### config.mk
export PLATFORM = ihp-sg13g2
export DESIGN_NAME = hazard_ctrl
export DESIGN_NICKNAME = d
export VERILOG_FILES = /design/src/rtl/hazard_pkg.sv /design/src/rtl/hazard_scoreboard.sv /design/src/rtl/hazard_ctrl.sv
export SDC_FILE = /design/constraint.sdc
export NUM_CORES = 1
export LEC_CHECK = 0
export BUFFER_PORTS_ARGS = -buffer_cell sg13g2_buf_2
export CAP_MARGIN = 20
export CORE_ASPECT_RATIO = 1.4
export CORE_UTILIZATION = 59
export CTS_CLUSTER_SIZE = 5
export DETAILED_ROUTE_END_ITERATION = 16
export PLACE_DENSITY = 0.87
export SETUP_SLACK_MARGIN = 0.5
export SLEW_MARGIN = 10
export SYNTH_ARGS = -nofsm -noshare
export SYNTH_HDL_FRONTEND = slang
export SYNTH_SLANG_ARGS = --single-unit
### constraint.sdc
create_clock -name clk -period 2.81 [get_ports clk]
set_input_delay 0.562 -clock clk [delete_from_list [all_inputs] [get_ports clk]]
set_output_delay 0.562 -clock clk [all_outputs]
set_load 0.02 [all_outputs]
### src/rtl/hazard_pkg.sv
// Shared encodings, scoreboard entry layout and source-match helper for hazard_ctrl.
package hazard_pkg;

    // Entry address storage width; register addresses up to this width are zero-extended.
    localparam int unsigned SB_AW  = 8;
    localparam int unsigned FCNT_W = 3;

    localparam logic [1:0] FWD_RF  = 2'd0;
    localparam logic [1:0] FWD_EX  = 2'd1;
    localparam logic [1:0] FWD_ACC = 2'd2;

    localparam logic [0:0] ST_RUN   = 1'b0;
    localparam logic [0:0] ST_FLUSH = 1'b1;

    typedef struct packed {
        logic             valid;
        logic [SB_AW-1:0] wr;
        logic             load;
    } sb_entry_t;

    // A source hits an entry only if it is really read, nonzero, and the entry is a live write to it.
    function automatic logic src_match(input sb_entry_t e, input logic used,
                                       input logic [SB_AW-1:0] addr);
        return used && (addr != '0) && e.valid && (e.wr == addr);
    endfunction

endpackage

### src/rtl/hazard_scoreboard.sv
// Two-entry in-flight write tracker (EX, accumulator) with per-source forwarding selects.
module hazard_scoreboard
    import hazard_pkg::*;
#(
    parameter int unsigned REG_AW = 4
) (
    input  logic              clk,
    input  logic              rst_n,
    input  logic              ins_i,
    input  logic [REG_AW-1:0] ins_wr_i,
    input  logic              ins_load_i,
    input  logic [REG_AW-1:0] rs_i,
    input  logic              rs_used_i,
    input  logic [REG_AW-1:0] rt_i,
    input  logic              rt_used_i,
    output logic [1:0]        fwd_rs_c_o,
    output logic [1:0]        fwd_rt_c_o,
    output logic              load_hit_c_o
);

    sb_entry_t e0_q, e0_d, e1_q;
    logic      rs_m0, rs_m1, rt_m0, rt_m1;

    // Next EX entry: the decode write if accepted, otherwise a bubble.
    always_comb begin
        e0_d = '0;
        if (ins_i) begin
            e0_d.valid = 1'b1;
            e0_d.wr    = SB_AW'(ins_wr_i);
            e0_d.load  = ins_load_i;
        end
    end

    // Shift EX into the accumulator slot every cycle.
    always_ff @(posedge clk or negedge rst_n) begin
        if (!rst_n) begin
            e0_q <= '0;
            e1_q <= '0;
        end else begin
            e0_q <= e0_d;
            e1_q <= e0_q;
        end
    end

    // Both sources matched in parallel; EX holds the youngest write and wins.
    always_comb begin
        rs_m0 = src_match(e0_q, rs_used_i, SB_AW'(rs_i));
        rs_m1 = src_match(e1_q, rs_used_i, SB_AW'(rs_i));
        rt_m0 = src_match(e0_q, rt_used_i, SB_AW'(rt_i));
        rt_m1 = src_match(e1_q, rt_used_i, SB_AW'(rt_i));

        fwd_rs_c_o = FWD_RF;
        if (rs_m0)      fwd_rs_c_o = FWD_EX;
        else if (rs_m1) fwd_rs_c_o = FWD_ACC;

        fwd_rt_c_o = FWD_RF;
        if (rt_m0)      fwd_rt_c_o = FWD_EX;
        else if (rt_m1) fwd_rt_c_o = FWD_ACC;

        load_hit_c_o = e0_q.load & (rs_m0 | rt_m0);
    end

endmodule

### src/rtl/hazard_ctrl.sv
// Hazard/flush controller: load-use stall, multi-cycle branch flush, saturating event counters.
module hazard_ctrl
    import hazard_pkg::*;
#(
    parameter int unsigned REG_AW       = 4,
    parameter int unsigned FLUSH_CYCLES = 2,
    parameter int unsigned CNT_W        = 16
) (
    input  logic              clk,
    input  logic              rst,
    input  logic              id_valid,
    input  logic [REG_AW-1:0] id_rs,
    input  logic [REG_AW-1:0] id_rt,
    input  logic              id_rs_used,
    input  logic              id_rt_used,
    input  logic              id_write,
    input  logic [REG_AW-1:0] id_wr,
    input  logic              id_load,
    input  logic              br_taken,
    output logic              stall,
    output logic              flush,
    output logic [1:0]        fwd_rs,
    output logic [1:0]        fwd_rt,
    output logic [CNT_W-1:0]  stall_cnt,
    output logic [CNT_W-1:0]  flush_cnt
);

    logic [0:0]        state_q, state_d;
    logic [FCNT_W-1:0] fcnt_q, fcnt_d;
    logic [CNT_W-1:0]  stall_cnt_q, stall_cnt_d;
    logic [CNT_W-1:0]  flush_cnt_q, flush_cnt_d;
    logic              flush_c, stall_c, trig_c, ins_c, load_hit_c;
    logic [1:0]        fwd_rs_c, fwd_rt_c;

    hazard_scoreboard #(
        .REG_AW (REG_AW)
    ) u_sb (
        .clk          (clk),
        .rst_n        (rst),
        .ins_i        (ins_c),
        .ins_wr_i     (id_wr),
        .ins_load_i   (id_load),
        .rs_i         (id_rs),
        .rs_used_i    (id_rs_used),
        .rt_i         (id_rt),
        .rt_used_i    (id_rt_used),
        .fwd_rs_c_o   (fwd_rs_c),
        .fwd_rt_c_o   (fwd_rt_c),
        .load_hit_c_o (load_hit_c)
    );

    // Same-cycle control; everything gated low while reset is held.
    always_comb begin
        flush_c = rst & (br_taken | (state_q == ST_FLUSH));
        stall_c = rst & id_valid & ~flush_c & load_hit_c;
        trig_c  = rst & br_taken & (state_q == ST_RUN);
        ins_c   = id_valid & id_write & (id_wr != '0) & ~stall_c & ~flush_c;
    end

    assign flush     = flush_c;
    assign stall     = stall_c;
    assign fwd_rs    = rst ? fwd_rs_c : FWD_RF;
    assign fwd_rt    = rst ? fwd_rt_c : FWD_RF;
    assign stall_cnt = stall_cnt_q;
    assign flush_cnt = flush_cnt_q;

    // Flush sequencing: first cycle is combinational, remaining cycles come from FLUSH.
    always_comb begin
        state_d = state_q;
        fcnt_d  = fcnt_q;
        case (state_q)
            ST_RUN: begin
                if (br_taken && (FLUSH_CYCLES > 1)) begin
                    state_d = ST_FLUSH;
                    fcnt_d  = FCNT_W'(FLUSH_CYCLES - 2);
                end
            end
            ST_FLUSH: begin
                if (fcnt_q == '0) state_d = ST_RUN;
                else              fcnt_d  = fcnt_q - FCNT_W'(1);
            end
            default: state_d = ST_RUN;
        endcase
    end

    // Saturating debug counters.
    always_comb begin
        stall_cnt_d = stall_cnt_q;
        flush_cnt_d = flush_cnt_q;
        if (stall_c && (stall_cnt_q != '1)) stall_cnt_d = stall_cnt_q + CNT_W'(1);
        if (trig_c  && (flush_cnt_q != '1)) flush_cnt_d = flush_cnt_q + CNT_W'(1);
    end

    // State registers.
    always_ff @(posedge clk or negedge rst) begin
        if (!rst) begin
            state_q     <= ST_RUN;
            fcnt_q      <= '0;
            stall_cnt_q <= '0;
            flush_cnt_q <= '0;
        end else begin
            state_q     <= state_d;
            fcnt_q      <= fcnt_d;
            stall_cnt_q <= stall_cnt_d;
            flush_cnt_q <= flush_cnt_d;
        end
    end

endmodule

* Word level (Yosys, flattened, before mapping)
Cells that the tools add are included.
** Storage, ports and cells
- Register bits after elaboration :: 55
- Input port bits :: 20
- Output and inout port bits :: 38
** Operators by class
- Add/subtract/negate cells :: 3
- Equality and inequality tests :: 8
- Multiplexer cells :: 13
- Bitwise logic cells :: 16
- Reductions and logical operators :: 17
** Operators by type and width (count)
- adder 16 x 1 -> 16 bit, second input constant :: 2
- equality test 8 x 4 -> 1 bit :: 4
- != test 16 bit, second input constant :: 2
- logical AND 1 bit :: 12
- two-way mux 2 bit :: 6
- nonzero test 4 bit :: 3
- AND 1 bit :: 11
- two-way mux 10 bit :: 1
- two-way mux 3 bit :: 2
- case mux 3 bit (2 select lines) :: 1
- != test 2 bit, second input constant :: 2
- zero test 3 bit :: 1
- inverter 1 bit :: 3
- subtractor 3 x 1 -> 3 bit, second input constant :: 1
- two-way mux 1 bit :: 2
- OR 1 bit :: 2
- case mux 1 bit (2 select lines) :: 1
- AND reduction 2 bit :: 1

* Depth between registers and ports, before layout
Gate-level depths: netlist of the first run.
- Word-level depth :: 11
- Gate-level depth with buffers :: 7

* By module
Synthesis of the first run repeated with hierarchy kept, for this count alone.
** Unflattened totals
- Cell total of the unflattened synthesis :: 241
- Area, all modules :: 4287.4 um^2
** Modules (own cells, without submodules)
- hazard_ctrl :: times used 1, cells each 189, area an instance 3253.2 um^2, sequential area each 1763.6 um^2
- hazard_scoreboard :: times used 1, cells each 52, area an instance 1034.2 um^2, sequential area each 538.9 um^2

* Least setup slack after synthesis of the first run
Ideal clock, no wire load.
- Path type :: input port to output port
- Start :: input port id_rt[2]
- End :: output port stall
- Arrival :: 1239 ps
- Path slack :: 1009 ps
- Stages :: 6
- Path buffers :: 2
- Cell sequence :: xor2_1 > nor4_2 > a22oi_1 > buf_4 > buf_8 > nor2_1
** Between the ends
- Cells in the longest elaborated chain, start to end :: 7
- Elaborated cells on any way between the ends :: 8
- Those cells by class :: 1 x eq/ne; 3 x bitwise; 4 x reduce/logical
** RTL lines
- from (decl) :: RTL line hazard_ctrl.sv:13 : input logic [REG_AW-1:0] id_rt,
- nonzero test 4 bit :: RTL line hazard_pkg.sv:24 : return used && (addr != '0) && e.valid && (e.wr == addr);
- logical AND 1 bit (2 in a row) :: RTL line hazard_pkg.sv:24
- logical AND 1 bit * :: RTL line hazard_pkg.sv:24
- OR 1 bit * :: RTL line hazard_scoreboard.sv:60 : load_hit_c_o = e0_q.load & (rs_m0 | rt_m0);
- AND 1 bit * :: RTL line hazard_scoreboard.sv:60
- AND 1 bit * :: RTL line hazard_ctrl.sv:55 : stall_c = rst & id_valid & ~flush_c & load_hit_c;
- to (decl) :: RTL line hazard_ctrl.sv:20 : output logic stall,
Every way passes the cells marked *; elsewhere a longest branch is shown, timed or not.

* Worst setup path after layout of the first run
- Start :: input port id_rs[0]
- End :: output port stall
** Between the ends
- Cells in the longest elaborated chain, start to end :: 7
- Elaborated cells on any way between the ends :: 8
- Those cells by class :: 1 x eq/ne; 3 x bitwise; 4 x reduce/logical
** RTL lines
- from (decl) :: RTL line hazard_ctrl.sv:12 : input logic [REG_AW-1:0] id_rs,
- nonzero test 4 bit :: RTL line hazard_pkg.sv:24
- logical AND 1 bit (2 in a row) :: RTL line hazard_pkg.sv:24
- logical AND 1 bit * :: RTL line hazard_pkg.sv:24
- OR 1 bit * :: RTL line hazard_scoreboard.sv:60
- AND 1 bit * :: RTL line hazard_scoreboard.sv:60
- AND 1 bit * :: RTL line hazard_ctrl.sv:55
Marked as above.

==> qor.log, run 1 <==
[run_status] run status complete, no violations
[worst_setup_path] nature of the critical path startpoint primary input
[clock_network] clk slew on worst S/H paths 0.04 ns
[synth] primary flip-flop cell chosen by synthesis mapping sg13g2_dfrbpq_1
[routing] remaining antenna violation count 0
[floorplanning] tapcell count 0
[synth] Unique masters post-synth 31
[global_route] overall routing resource usage 7.37%
[floorplanning] die span in y 137 um
[pwr] proportion of power drawn by combinational gates 10.2%
[worst_setup_path] capturing element type of the critical path output port
[pwr] design internal power 0.00114 W
[pwr] reported leakage power 154 nW
[timing] Highest Clock Rate 496 MHz
[timing] final count of hold timing violations 0
[final_layout] most common cell after layout, fill and taps aside sg13g2_buf_2
[routing] DRC violation count after routing 0
[final_layout] post-layout net count 323
[routing] 1st-pass router iterations 4
[synth] dominant combinational cell family by area after synthesis simple AND/OR/NAND/NOR gates
[final_layout] sequential cell area 2300 um2
[timing] setup repair after global routing missed its margin false
[timing] count of pins over their slew limit 0
[clock_network] deepest clock path buffer count 2
[synth] mux share of post-synthesis cell area 2.59%
[synth] register bit count reported by yosys 47
[place] area post-placement 4880 um2
[routing] Vias per Instance 6.08
[worst_setup_path] CP cell instances buf_2, nor4_1, nor4_2, a22oi_1, nor2_1, buf_2
[final_layout] number of inserted filler cells in the final layout 335
[floorplanning] horizontal die dimension 108 um
[worst_setup_path] Req. time, crit path 2.25 ns
[synth] syn avg cell area 19.1 um2
[worst_setup_path] endpoint arrival time on the critical path 1.45 ns
[worst_setup_path] Worst R2R Path Depth 6
[pwr] power density over the cells 278 nW/um2
[worst_setup_path] cell depth of the worst setup path 6
[final_layout] post-synthesis to final-layout area growth 15.3%
[synth] Yosys warnings 1
[timing] Worst-Margin Slew 0.345 ns
[pwr] switching portion of total power 18.3%
[pwr] clock network fraction of design power 18.2%
[worst_setup_path] crit path kind primary input to output port
[final_layout] Diodes inserted 0
[hold_path] worst min-delay path category flop to flop
[worst_setup_path] dominant delay contributor by cell family on the critical path simple AND/OR/NAND/NOR gates
[timing] tightest slew margin relative to the limit 86.2%
[clock_network] clock buffer count from CTS 9
[timing] hold_ws 0.249 ns
[place] count of port buffers added during placement 57
[worst_setup_path] beginning of the critical path id_rs[0]
[place] total half-perimeter wirelength after legalization and detailed placement 6020 um
[floorplanning] cell row count 26
[hold_path] min-delay src u_sb.e0_q[2]
[timing] post-route fraction of the period consumed by the critical path 71.7%
[pwr] power share of the sequential group 71.6%
[routing] total length of routed wires 7430 um
[timing] Worst Skew 0.00590 ns
[clock_network] # H-tree levels 3
[worst_setup_path] beginning of the worst register-to-register path state_q
[clock_network] later-pin clock latency in the skew report 0.22 ns
[worst_setup_path] worst-path maximum fanout 7
[pwr] maximum VDD drop 0.00273 V
[floorplanning] Core Region 7080 um2
[timing] final worst slack 0.794 ns
[timing] Setup Viol. Count Final 0
[pwr] switching power 0.000255 W
[clock_network] setup repair bufs after CTS 0
[worst_setup_path] slowest cell on the critical path sg13g2_a22oi_1
[routing] average wire per cell in the routed design 24.6 um
[routing] vias post-DR 1835
[hold_path] cell count of the worst hold path 0
[timing] max-fanout violation count 0
[global_route] pin count of the biggest net entering global routing 9
[clock_network] count of instances resized after the clock tree is built 0
[clock_network] post-cts hold buffer count 0
[floorplanning] starting density of the core 61.5%
[floorplanning] number of top-level pins 58
[worst_setup_path] number of buffers and inverters on the critical path 2
[job] total of max-cap violations 0
[clock_network] TritonCTS Sinks 47
[synth] xor and xnor fraction of the mapped netlist area 13.0%
[floorplanning] full die area 14700 um2
[final_layout] final instance area 5010 um2
[global_route] vias in the first global route 1903
[synth] share of synthesized area occupied by flip-flops and latches 52.9%
[timing] Final TNS setup 0 ns
[final_layout] share of post-route cells with drive strength above 1 26.8%
[global_route] total overflow reported by the global router 0
[clock_network] cell chosen for the clock root sg13g2_buf_4
[worst_setup_path] Most common cell on crit path sg13g2_buf_2
[synth] post-synthesis cell count 228
[global_route] wire length of the first global-routing pass 11900 um
[synth] complex-gate fraction of the synthesized area 3.38%
[place] weighted congestion reported at the end of routability-driven placement 0.511
[place] placement-stage worst setup slack 0.802 ns
[synth] synthesized netlist net count 248
[timing] post-route minimum period 2.02 ns
[clock_network] TritonCTS clock tree built
[synth] area fraction in and, or, nand and nor cells after synthesis 24.4%
[synth] Cell Area, Synth 4350 um2
[worst_setup_path] maximum cell stage delay along the critical path 0.27 ns
[final_layout] multi-input combinational cell area 1890 um2
[global_route] antenna violations before repair 0
[final_layout] leading cell types in the layout, fill and taps excluded 57 x sg13g2_buf_2, 47 x sg13g2_dfrbpq_1, 24 x sg13g2_xor2_1
[routing] First DRT Iteration DRCs 106
per-layer routing:
| metal | wire length (um) | vias up | GRT usage (%) | share of wire (%) |
|---|---|---|---|---|
| Metal1 | - | 977 | - | - |
| Metal2 | 4370 | 816 | 20.9 | 59 |
| Metal5 | 0 | - | 0 | 0 |
| Metal3 | 2910 | 42 | 9.87 | 39 |
| Metal4 | 146 | 0 | 0 | 2.0 |
cell families (layout without fill, tap and decap cells):
logic type | count (synthesis) | count (layout)
AND/OR/NAND/NOR | 101 | 101
flip-flops | 47 | 47
XOR/XNOR | 39 | 39
buffers and inverters | 20 | 94
AO/OA/AOI/OAI | 15 | 15
multiplexers | 6 | 6
power groups by stage:
stage	sequential (W)	clock, W	combinational (W)
2_1_floorplan	0.00102	0	0.0000602
3_3_place_gp	0.00101	0	0.000139
5_1_grt	0.00100	0.000280	0.000156
6_report	0.00100	0.000254	0.000142
3_5_place_dp	0.00101	0	0.000142
4_1_cts	0.000999	0.000260	0.000144
cell type report:
type / instances / area share [%]
Clock buffer: 9 / 2.61
Clock inverter: 1 / 0.109
Timing Repair Buffer: 69 / 12.1
Inverter: 15 / 1.63
Sequential cell: 47 / 45.9
Multi-Input combinational cell: 161 / 37.7
synth_stat cells (all sizes together), types with 3 or more instances:
cell	count	share of area [%]
nor3	11	2.6
nand3	12	2.5
nor2	13	2.2
xor2	24	8.0
mux2	6	2.6
nand2	17	2.8
nand4	10	2.5
dfrbpq	47	53
inv	15	1.9
and2	3	0.63
xnor2	15	5.0
o21ai	7	1.5
buf	5	1.8
nand2b	3	0.75
nor4	17	6.5
nor2b	4	0.83
or2	4	0.83
a21oi	4	0.83
path summary, 6_finish.rpt:
| path | end | slack [ns] |
|---|---|---|
| max | stall | 0.79 |
| min | u_sb.e1_q[2] | 0.25 |
| max reg2reg | stall_cnt[9] | 1.34 |
| min reg2reg | u_sb.e1_q[2] | 0.25 |
| max in group asynchronous | stall_cnt[14] | 1.71 |
| min in group asynchronous | u_sb.e1_q[2] | 0.57 |
through the flow:
step	std cells	total power, W	util, %
3_3_place_gp	292	0.00115	68.9
2_1_floorplan	228	0.00108	-
3_5_place_dp	292	0.00115	68.9
5_1_grt	302	0.00144	70.8
4_1_cts	302	0.00140	70.8
6_report	302	0.00140	70.8
sequential cells by signal, indices dropped and copies added, names as in the netlist:
signal and cells:
fcnt_q 3, flush_cnt 16, stall_cnt 16, state_q 1
u_sb.e0_q 6, u_sb.e1_q 5
No activity file was read; power rests on OpenSTA's default activity.
==> run 2: changes to the inputs <==
--- a/config.mk
+++ b/config.mk
@@ -5,13 +5,14 @@
 export SDC_FILE = /design/constraint.sdc
 export NUM_CORES = 1
 export LEC_CHECK = 0
+export ABC_AREA = 1
 export BUFFER_PORTS_ARGS = -buffer_cell sg13g2_buf_2
 export CAP_MARGIN = 20
 export CORE_ASPECT_RATIO = 1.4
-export CORE_UTILIZATION = 59
+export CORE_UTILIZATION = 50
 export CTS_CLUSTER_SIZE = 5
 export DETAILED_ROUTE_END_ITERATION = 16
-export PLACE_DENSITY = 0.87
+export PLACE_DENSITY = 0.78
 export SETUP_SLACK_MARGIN = 0.5
 export SLEW_MARGIN = 10
 export SYNTH_ARGS = -nofsm -noshare
==> constraint.sdc (replaced) <==
create_clock -name clk -period 1.7 [get_ports clk]
set_input_delay 0.34 -clock clk [delete_from_list [all_inputs] [get_ports clk]]
set_output_delay 0.34 -clock clk [all_outputs]
set_load 0.02 [all_outputs]
==> run 2 against run 1 <==
Compared with the run above:
- worst hold slack worse by 0.034 ns
- largest power group unchanged
- largest cell class unchanged
- critical path type is now flop to flop
- area after synthesis rose by 7.7%
- highest routed layer is now Metal5
- register-to-register slack lost 1.2 ns
==> qor.log, run 2 <==
[pwr] design internal power 0.00201 W [+76%]
[pwr] switching power 0.000536 W [+110%]
[routing] First DRT Iteration DRCs 161 [+52%]
[worst_setup_path] number of buffers and inverters on the critical path 2 [unchanged]
[run_status] run status complete, no violations
[timing] setup repair after global routing missed its margin true
[global_route] layer with the highest usage Metal2
[clock_network] # H-tree levels 3 [unchanged]
[synth] post-synthesis cell count 316 [+39%]
[synth] area fraction in and, or, nand and nor cells after synthesis 32.4% [+7.9 points]
[timing] Setup Viol. Count Final 0 [unchanged]
[clock_network] clock buffer count from CTS 9 [unchanged]
[final_layout] share of post-route cells with drive strength above 1 39.9% [+13 points]
[timing] final count of hold timing violations 0 [unchanged]
[place] count of port buffers added during placement 57 [unchanged]
[synth] cell type with the highest aggregate area in the netlist sg13g2_dfrbpq_1
[timing] Highest Clock Rate 653 MHz
[timing] Worst Skew 0.00706 ns [+0.00115 ns]
[global_route] global routing Metal3 resource utilization 10.2% [+0.30 points]
[floorplanning] horizontal die dimension 117 um [+8.6%]
[routing] 1st-pass router iterations 4 [unchanged]
[worst_setup_path] CP cell instances inv_4, nor3_2, nand4_1, nor3_2, nand3_1, nor3_2, nand3_1, buf_4, nand2_2, nand2_2, nand2_2
[floorplanning] full die area 17500 um2 [+19%]
[synth] area share of the largest cell type after synthesis 49.2% [-3.8 points]
[pwr] power share of the sequential group 64.8% [-6.8 points]
[job] total of max-cap violations 0 [unchanged]
[final_layout] post-synthesis to final-layout area growth 37.5%
[final_layout] most common cell after layout, fill and taps aside sg13g2_buf_1
[floorplanning] tapcell count 0 [unchanged]
[worst_setup_path] capturing element type of the critical path flop
[worst_setup_path] slowest cell on the critical path sg13g2_dfrbpq_2
[routing] remaining antenna violation count 0 [unchanged]
[final_layout] leading cell types in the layout, fill and taps excluded 73 x sg13g2_buf_1, 63 x sg13g2_buf_2, 56 x sg13g2_nand2_2
[routing] average wire per cell in the routed design 22.2 um [-9.7%]
[global_route] total overflow reported by the global router 0 [unchanged]
[hold_path] worst min-delay path category flop to flop
[synth] Cell Area, Synth 4680 um2 [+7.7%]
[pwr] switching portion of total power 21.0% [+2.8 points]
[floorplanning] Core Region 8890 um2 [+26%]
[synth] xor and xnor fraction of the mapped netlist area 7.44% [-5.6 points]
[timing] post-route fraction of the period consumed by the critical path 90.1%
[synth] share of synthesized area occupied by flip-flops and latches 49.2% [-3.8 points]
[global_route] global routing Metal4 resource utilization 0.0559% [+0.056 points]
[worst_setup_path] dominant delay contributor by cell family on the critical path simple AND/OR/NAND/NOR gates
[routing] DRC violation count after routing 0 [unchanged]
[worst_setup_path] endpoint arrival time on the critical path 1.65 ns [+0.20 ns]
[global_route] antenna violations before repair 0 [unchanged]
[synth] synthesized netlist net count 336 [+35%]
[worst_setup_path] maximum cell stage delay along the critical path 0.21 ns [-0.06 ns]
[routing] vias post-DR 2614 [+42%]
[floorplanning] number of top-level pins 58 [unchanged]
[timing] count of pins over their slew limit 0 [unchanged]
[floorplanning] starting density of the core 52.7% [-8.8 points]
[synth] complex-gate fraction of the synthesized area 3.52% [+0.15 points]
[place] total half-perimeter wirelength after legalization and detailed placement 6920 um [+15%]
[global_route] pin count of the biggest net entering global routing 9 [unchanged]
[worst_setup_path] crit path kind flop to flop
[synth] dominant combinational cell family by area after synthesis simple AND/OR/NAND/NOR gates
[clock_network] later-pin clock latency in the skew report 0.24 ns [+0.02 ns]
[pwr] reported leakage power 195 nW [+27%]
[synth] cell types with the highest counts after synthesis 55 x sg13g2_nand2_1, 47 x sg13g2_dfrbpq_1, 46 x sg13g2_inv_1, 41 x sg13g2_nand3_1, 25 x sg13g2_nor2_1
[routing] Vias per Instance 5.55 [-8.7%]
[pwr] clock network fraction of design power 19.6% [+1.4 points]
[synth] primary flip-flop cell chosen by synthesis mapping sg13g2_dfrbpq_1
[worst_setup_path] Req. time, crit path 1.82 ns [-0.43 ns]
[global_route] wire length of the first global-routing pass 15900 um [+34%]
[clock_network] deepest clock path buffer count 2 [unchanged]
[timing] tightest slew margin relative to the limit 91.0% [+4.7 points]
[worst_setup_path] nature of the critical path startpoint flop
[clock_network] TritonCTS clock tree built
[synth] mux share of post-synthesis cell area 0.387% [-2.2 points]
[synth] register bit count reported by yosys 47 [unchanged]
[final_layout] number of inserted filler cells in the final layout 421 [+26%]
[global_route] grt Metal2 use 25.3% [+4.5 points]
[global_route] vias in the first global route 2455 [+29%]
[synth] Synth area leaders sg13g2_dfrbpq_1 49%, sg13g2_nand2_1 8.5%, sg13g2_nand3_1 7.9%, sg13g2_inv_1 5.3%, sg13g2_nand2_2 5.3%
[synth] Unique masters post-synth 21 [-32%]
[timing] max-fanout violation count 0 [unchanged]
[place] weighted congestion reported at the end of routability-driven placement 0.517 [+1.0%]
[timing] final worst slack 0.169 ns [-0.626 ns]
[place] placement-stage worst setup slack 0.0622 ns [-0.740 ns]
[synth] syn avg cell area 14.8 um2 [-22%]
[clock_network] TritonCTS Sinks 47 [unchanged]
[pwr] power density over the cells 396 nW/um2 [+42%]
[final_layout] post-layout net count 486 [+50%]
[floorplanning] die span in y 150 um [+9.5%]
[global_route] overall routing resource usage 8.33% [+0.96 points]
[clock_network] clk slew on worst S/H paths 0.05 ns [about the same]
[floorplanning] cell row count 29 [+12%]
[pwr] maximum VDD drop 0.00496 V [+82%]
[clock_network] cell chosen for the clock root sg13g2_buf_4
[routing] total length of routed wires 10500 um [+41%]
[timing] Worst-Margin Slew 0.227 ns [-0.118 ns]
[pwr] proportion of power drawn by combinational gates 15.5% [+5.3 points]
[worst_setup_path] worst-path maximum fanout 8 [+1]
[synth] Yosys warnings 1 [unchanged]
[synth] most frequent cell after synthesis sg13g2_nand2_1
[timing] post-route minimum period 1.53 ns
[final_layout] Diodes inserted 0 [unchanged]
[timing] Final TNS setup 0 ns [unchanged]
-- run 2: changes by cell type in the layout (fill, tap and decap cells not counted), sizes merged, moves of 4 or more --
cell   before  now
a21oi       4    9
nand3      12   41
inv        16   47
or2         4    0
buf        78  160
nor2b       4   10
xor2       24    8
nor2       13   25
nand2      17   78
mux2        6    1
nand4      10    3
nor4       17    2
-- run 2: timing repair --
| action | in CTS | in global routing |
|---|---|---|
| hold buffers | 0 | 0 |
| gates resized for setup | 49 | 37 |
| pin swaps | 22 | 20 |
| setup buffers | 46 | 14 |
| endpoints found under the setup margin | 42 | 43 |
-- run 2: routing by layer --
metal   up-vias  wire length (um)
Metal1     1347                 -
Metal2     1174              6300
Metal3       91              3670
Metal4        2               471
Metal5        -                24
-- run 2: power groups by stage --
stage / sequential (W) / clock (W) / combinational [W]
floorplan: 0.00169 / 0 / 0.000149
global placement: 0.00167 / 0 / 0.000284
detailed placement: 0.00168 / 0 / 0.000287
CTS: 0.00165 / 0.000506 / 0.000356
global route: 0.00166 / 0.000556 / 0.000438
finish: 0.00165 / 0.000500 / 0.000396
-- run 2: cell type report --
type	instances	area [um2]	area share, %
Sequential cell	47	2320	36.1
Multi-Input combinational cell	217	2290	35.6
Timing Repair Buffer	145	1370	21.2
Inverter	46	278	4.31
Clock buffer	15	174	2.71
Clock inverter	1	5.44	0.0846
-- run 2: final timing paths --
kind	from	endpoint	slack, ns	cells past startpoint
max in group asynchronous	rst	stall_cnt[2]	0.82	3
min in group asynchronous	rst	u_sb.e0_q[2]	0.55	2
setup / recovery	flush_cnt[2]	flush_cnt[8]	0.17	11
setup reg to reg	flush_cnt[2]	flush_cnt[8]	0.17	11
hold reg to reg	u_sb.e0_q[9]	u_sb.e1_q[9]	0.22	0
hold / removal	u_sb.e0_q[9]	u_sb.e1_q[9]	0.22	0
-- run 2: cell families (layout without fill, tap and decap cells) --
logic type                Yosys count  in the layout
and+or+nand+nor                   174            174
buffers and inverters              52            207
DFF                                47             47
xor gates and xnor gates           24             24
AOI/OAI and AO/OA                  18             18
muxes                               1              1
-- run 2: per-stage QoR --
step           hold WS (ns)  cells  util (%)  power (W)  instance area (um2)
6_report              0.215    471      72.4    0.00255                 6440
5_1_grt               0.219    471      72.4    0.00265                 6440
4_1_cts               0.220    457      69.6    0.00251                 6190
3_5_place_dp          0.198    395      60.9    0.00196                 5410
3_3_place_gp          0.198    395      60.9    0.00195                 5410
2_1_floorplan         0.193    316         -    0.00184                 4780
-- run 2: worst reg2reg max path, stage by stage (launching register included) --
cell             delay, ns
sg13g2_dfrbpq_2       0.21
sg13g2_inv_4          0.04
sg13g2_nor3_2         0.12
sg13g2_nand4_1        0.17
sg13g2_nor3_2         0.14
sg13g2_nand3_1        0.15
sg13g2_nor3_2         0.14
sg13g2_nand3_1        0.10
sg13g2_buf_4          0.11
sg13g2_nand2_2        0.12
sg13g2_nand2_2        0.08
sg13g2_nand2_2        0.04
==> run 3: changes to the inputs <==
--- a/config.mk
+++ b/config.mk
@@ -13,7 +13,6 @@
 export CTS_CLUSTER_SIZE = 5
 export DETAILED_ROUTE_END_ITERATION = 16
 export PLACE_DENSITY = 0.78
-export SETUP_SLACK_MARGIN = 0.5
 export SLEW_MARGIN = 10
 export SYNTH_ARGS = -nofsm -noshare
 export SYNTH_HDL_FRONTEND = slang
==> run 3 against run 2 <==
Compared with the run above:
- global-route usage fell by 1.5 points
- die area did not move
- worst setup slack got worse by 0.0039 ns
- core utilization fell by 9.7 points
- clock skew fell by 0.00074 ns
- largest cell class unchanged
- worst hold slack barely moved
- fmax fell by 0.26%
- sequential power barely moved
- routed wire length fell by 20%
==> qor.log, run 3 (synthesized netlist as in run 2, its figures left out) <==
[run_status] run status complete, no violations
[routing] 1st-pass router iterations 4 [unchanged]
[clock_network] clk slew on worst S/H paths 0.05 ns [about the same]
[timing] Setup Viol. Count Final 0 [unchanged]
[global_route] layer with the highest usage Metal2
[floorplanning] die span in y 150 um [unchanged]
[clock_network] post-cts hold buffer count 0 [unchanged]
[global_route] global routing Metal3 resource utilization 9.30% [-0.87 points]
[timing] Highest Clock Rate 651 MHz [-0.26%]
[routing] First DRT Iteration DRCs 70 [-57%]
[clock_network] TritonCTS Sinks 47 [unchanged]
[clock_network] cell chosen for the clock root sg13g2_buf_4
[final_layout] post-synthesis to final-layout area growth 19.0%
[pwr] reported leakage power 232 nW [+19%]
[timing] setup repair after global routing missed its margin false
[clock_network] later-pin clock latency in the skew report 0.22 ns [-0.02 ns]
[job] total of max-cap violations 0 [unchanged]
[routing] DRC violation count after routing 0 [unchanged]
[clock_network] clock buffer count from CTS 9 [unchanged]
[routing] vias post-DR 2216 [-15%]
[global_route] antenna violations before repair 0 [unchanged]
[worst_setup_path] crit path kind flop to flop
[hold_path] worst min-delay path category flop to flop
[pwr] maximum VDD drop 0.00470 V [-5.2%]
[worst_setup_path] capturing element type of the critical path flop
[floorplanning] cell row count 29 [unchanged]
[final_layout] share of post-route cells with drive strength above 1 25.9% [-14 points]
[timing] count of pins over their slew limit 0 [unchanged]
[final_layout] post-layout net count 428 [-12%]
[worst_setup_path] worst-path maximum fanout 7 [-1]
[clock_network] deepest clock path buffer count 2 [unchanged]
[global_route] grt Metal2 use 19.7% [-5.6 points]
[place] total half-perimeter wirelength after legalization and detailed placement 6790 um [-1.8%]
[clock_network] TritonCTS clock tree built
[timing] post-route fraction of the period consumed by the critical path 90.3% [+0.23 points]
[timing] post-route minimum period 1.54 ns [+0.00393 ns]
[pwr] power density over the cells 432 nW/um2 [+9.2%]
[worst_setup_path] endpoint arrival time on the critical path 1.64 ns [about the same]
[routing] average wire per cell in the routed design 20.3 um [-8.4%]
[worst_setup_path] slowest cell on the critical path sg13g2_dfrbpq_1
[global_route] total overflow reported by the global router 0 [unchanged]
[routing] total length of routed wires 8400 um [-20%]
[final_layout] Diodes inserted 0 [unchanged]
[timing] Final TNS setup 0 ns [unchanged]
[timing] tightest slew margin relative to the limit 88.8% [-2.2 points]
[timing] Worst Skew 0.00632 ns [-0.000743 ns]
[timing] final count of hold timing violations 0 [unchanged]
[routing] remaining antenna violation count 0 [unchanged]
[worst_setup_path] Req. time, crit path 1.81 ns [about the same]
[timing] max-fanout violation count 0 [unchanged]
[floorplanning] number of top-level pins 58 [unchanged]
[clock_network] # H-tree levels 3 [unchanged]
[final_layout] leading cell types in the layout, fill and taps excluded 60 x sg13g2_buf_2, 54 x sg13g2_nand2_1, 47 x sg13g2_inv_1
[floorplanning] horizontal die dimension 117 um [unchanged]
[final_layout] most common cell after layout, fill and taps aside sg13g2_buf_2
[worst_setup_path] CP cell instances nand2_2, nor3_2, nand4_1, nor3_2, nand3_1, nor3_2, nand3_1, buf_4, buf_1, nand2_1, nand2_1, nand2_1
[global_route] vias in the first global route 2247 [-8.5%]
[worst_setup_path] nature of the critical path startpoint flop
[routing] Vias per Instance 5.37 [-3.3%]
[global_route] pin count of the biggest net entering global routing 9 [unchanged]
[floorplanning] full die area 17500 um2 [unchanged]
[routing] total length of routed Metal4 wires 181 um [-62%]
[global_route] wire length of the first global-routing pass 13600 um [-15%]
[routing] WL Metal2 5010 um [-20%]
[routing] wire length on Metal3 3210 um [-13%]
[place] weighted congestion reported at the end of routability-driven placement 0.512 [-0.79%]
[worst_setup_path] maximum cell stage delay along the critical path 0.23 ns [+0.02 ns]
[timing] Worst-Margin Slew 0.281 ns [+0.0544 ns]
[place] count of port buffers added during placement 57 [unchanged]
[floorplanning] Core Region 8890 um2 [unchanged]
[floorplanning] starting density of the core 52.7% [unchanged]
[global_route] overall routing resource usage 6.87% [-1.5 points]
[global_route] global routing Metal4 resource utilization 0% [-0.056 points]
[floorplanning] tapcell count 0 [unchanged]
[pwr] Power Total 0.00241 W [-5.4%]
==> run 3: cell count changes in the layout (fill, tap and decap cells not counted), sizes merged <==
cell / delta
buf: -58
==> run 3: path summary, 6_finish.rpt <==
kind / startpoint / endpoint / slack (ns) / cells past startpoint
worst max register to register: flush_cnt[1] / flush_cnt[5] / 0.16 / 12
worst min register to register: u_sb.e0_q[9] / u_sb.e1_q[9] / 0.22 / 0
worst min-delay path: u_sb.e0_q[9] / u_sb.e1_q[9] / 0.22 / 0
max in group asynchronous: rst / stall_cnt[9] / 0.67 / 4
worst max-delay path: flush_cnt[1] / flush_cnt[5] / 0.16 / 12
min in group asynchronous: rst / u_sb.e0_q[1] / 0.36 / 1
==> run 3: timing repair <==
action / CTS / global route
gates resized for setup: 0 / 5
setup buffers: 0 / 1
endpoints found under the setup margin: 0 / 18
==> run 3: worst max-delay path, delay by kind of cell, from the launching register on <==
kind	cells	cell delay, ns
buffers and inverters	2	0.23
AND/OR/NAND/NOR	10	0.95
flip-flops	1	0.23
==> run 3: power breakdown <==
part	switching [W]	internal (W)
sequential	0.0000387	0.00160
clock	0.000250	0.000236
combinational	0.000171	0.000114
==> run 3: layout make-up <==
| cell class | count | area [um2] |
|---|---|---|
| repair buffers | 87 | 755 |
| inverters | 46 | 250 |
| multi-input cells | 217 | 2080 |
| fillers | 481 | 3320 |
| flip-flops and latches | 47 | 2310 |
| clock inverters | 1 | 5.44 |
| clock buffers | 15 | 174 |
==> run 3: metal layers <==
metal	share of wire, %	up-vias
Metal1	-	1225
Metal2	60	950
Metal3	38	41
Metal4	2.2	0
Metal5	0	-
==> run 3: stage by stage <==
step | worst slack, ns | instance area [um2] | std cells | hold slack, ns | util, %
6_report | 0.165 | 5570 | 413 | 0.215 | 62.7
5_1_grt | 0.00102 | 5570 | 413 | 0.223 | 62.7
4_1_cts | 0.0402 | 5540 | 412 | 0.219 | 62.3
3_5_place_dp | 0.0784 | 5360 | 396 | 0.205 | 60.3
3_3_place_gp | 0.0981 | 5360 | 396 | 0.199 | 60.3
2_1_floorplan | 0.0180 | 4700 | 316 | 0.193 | -
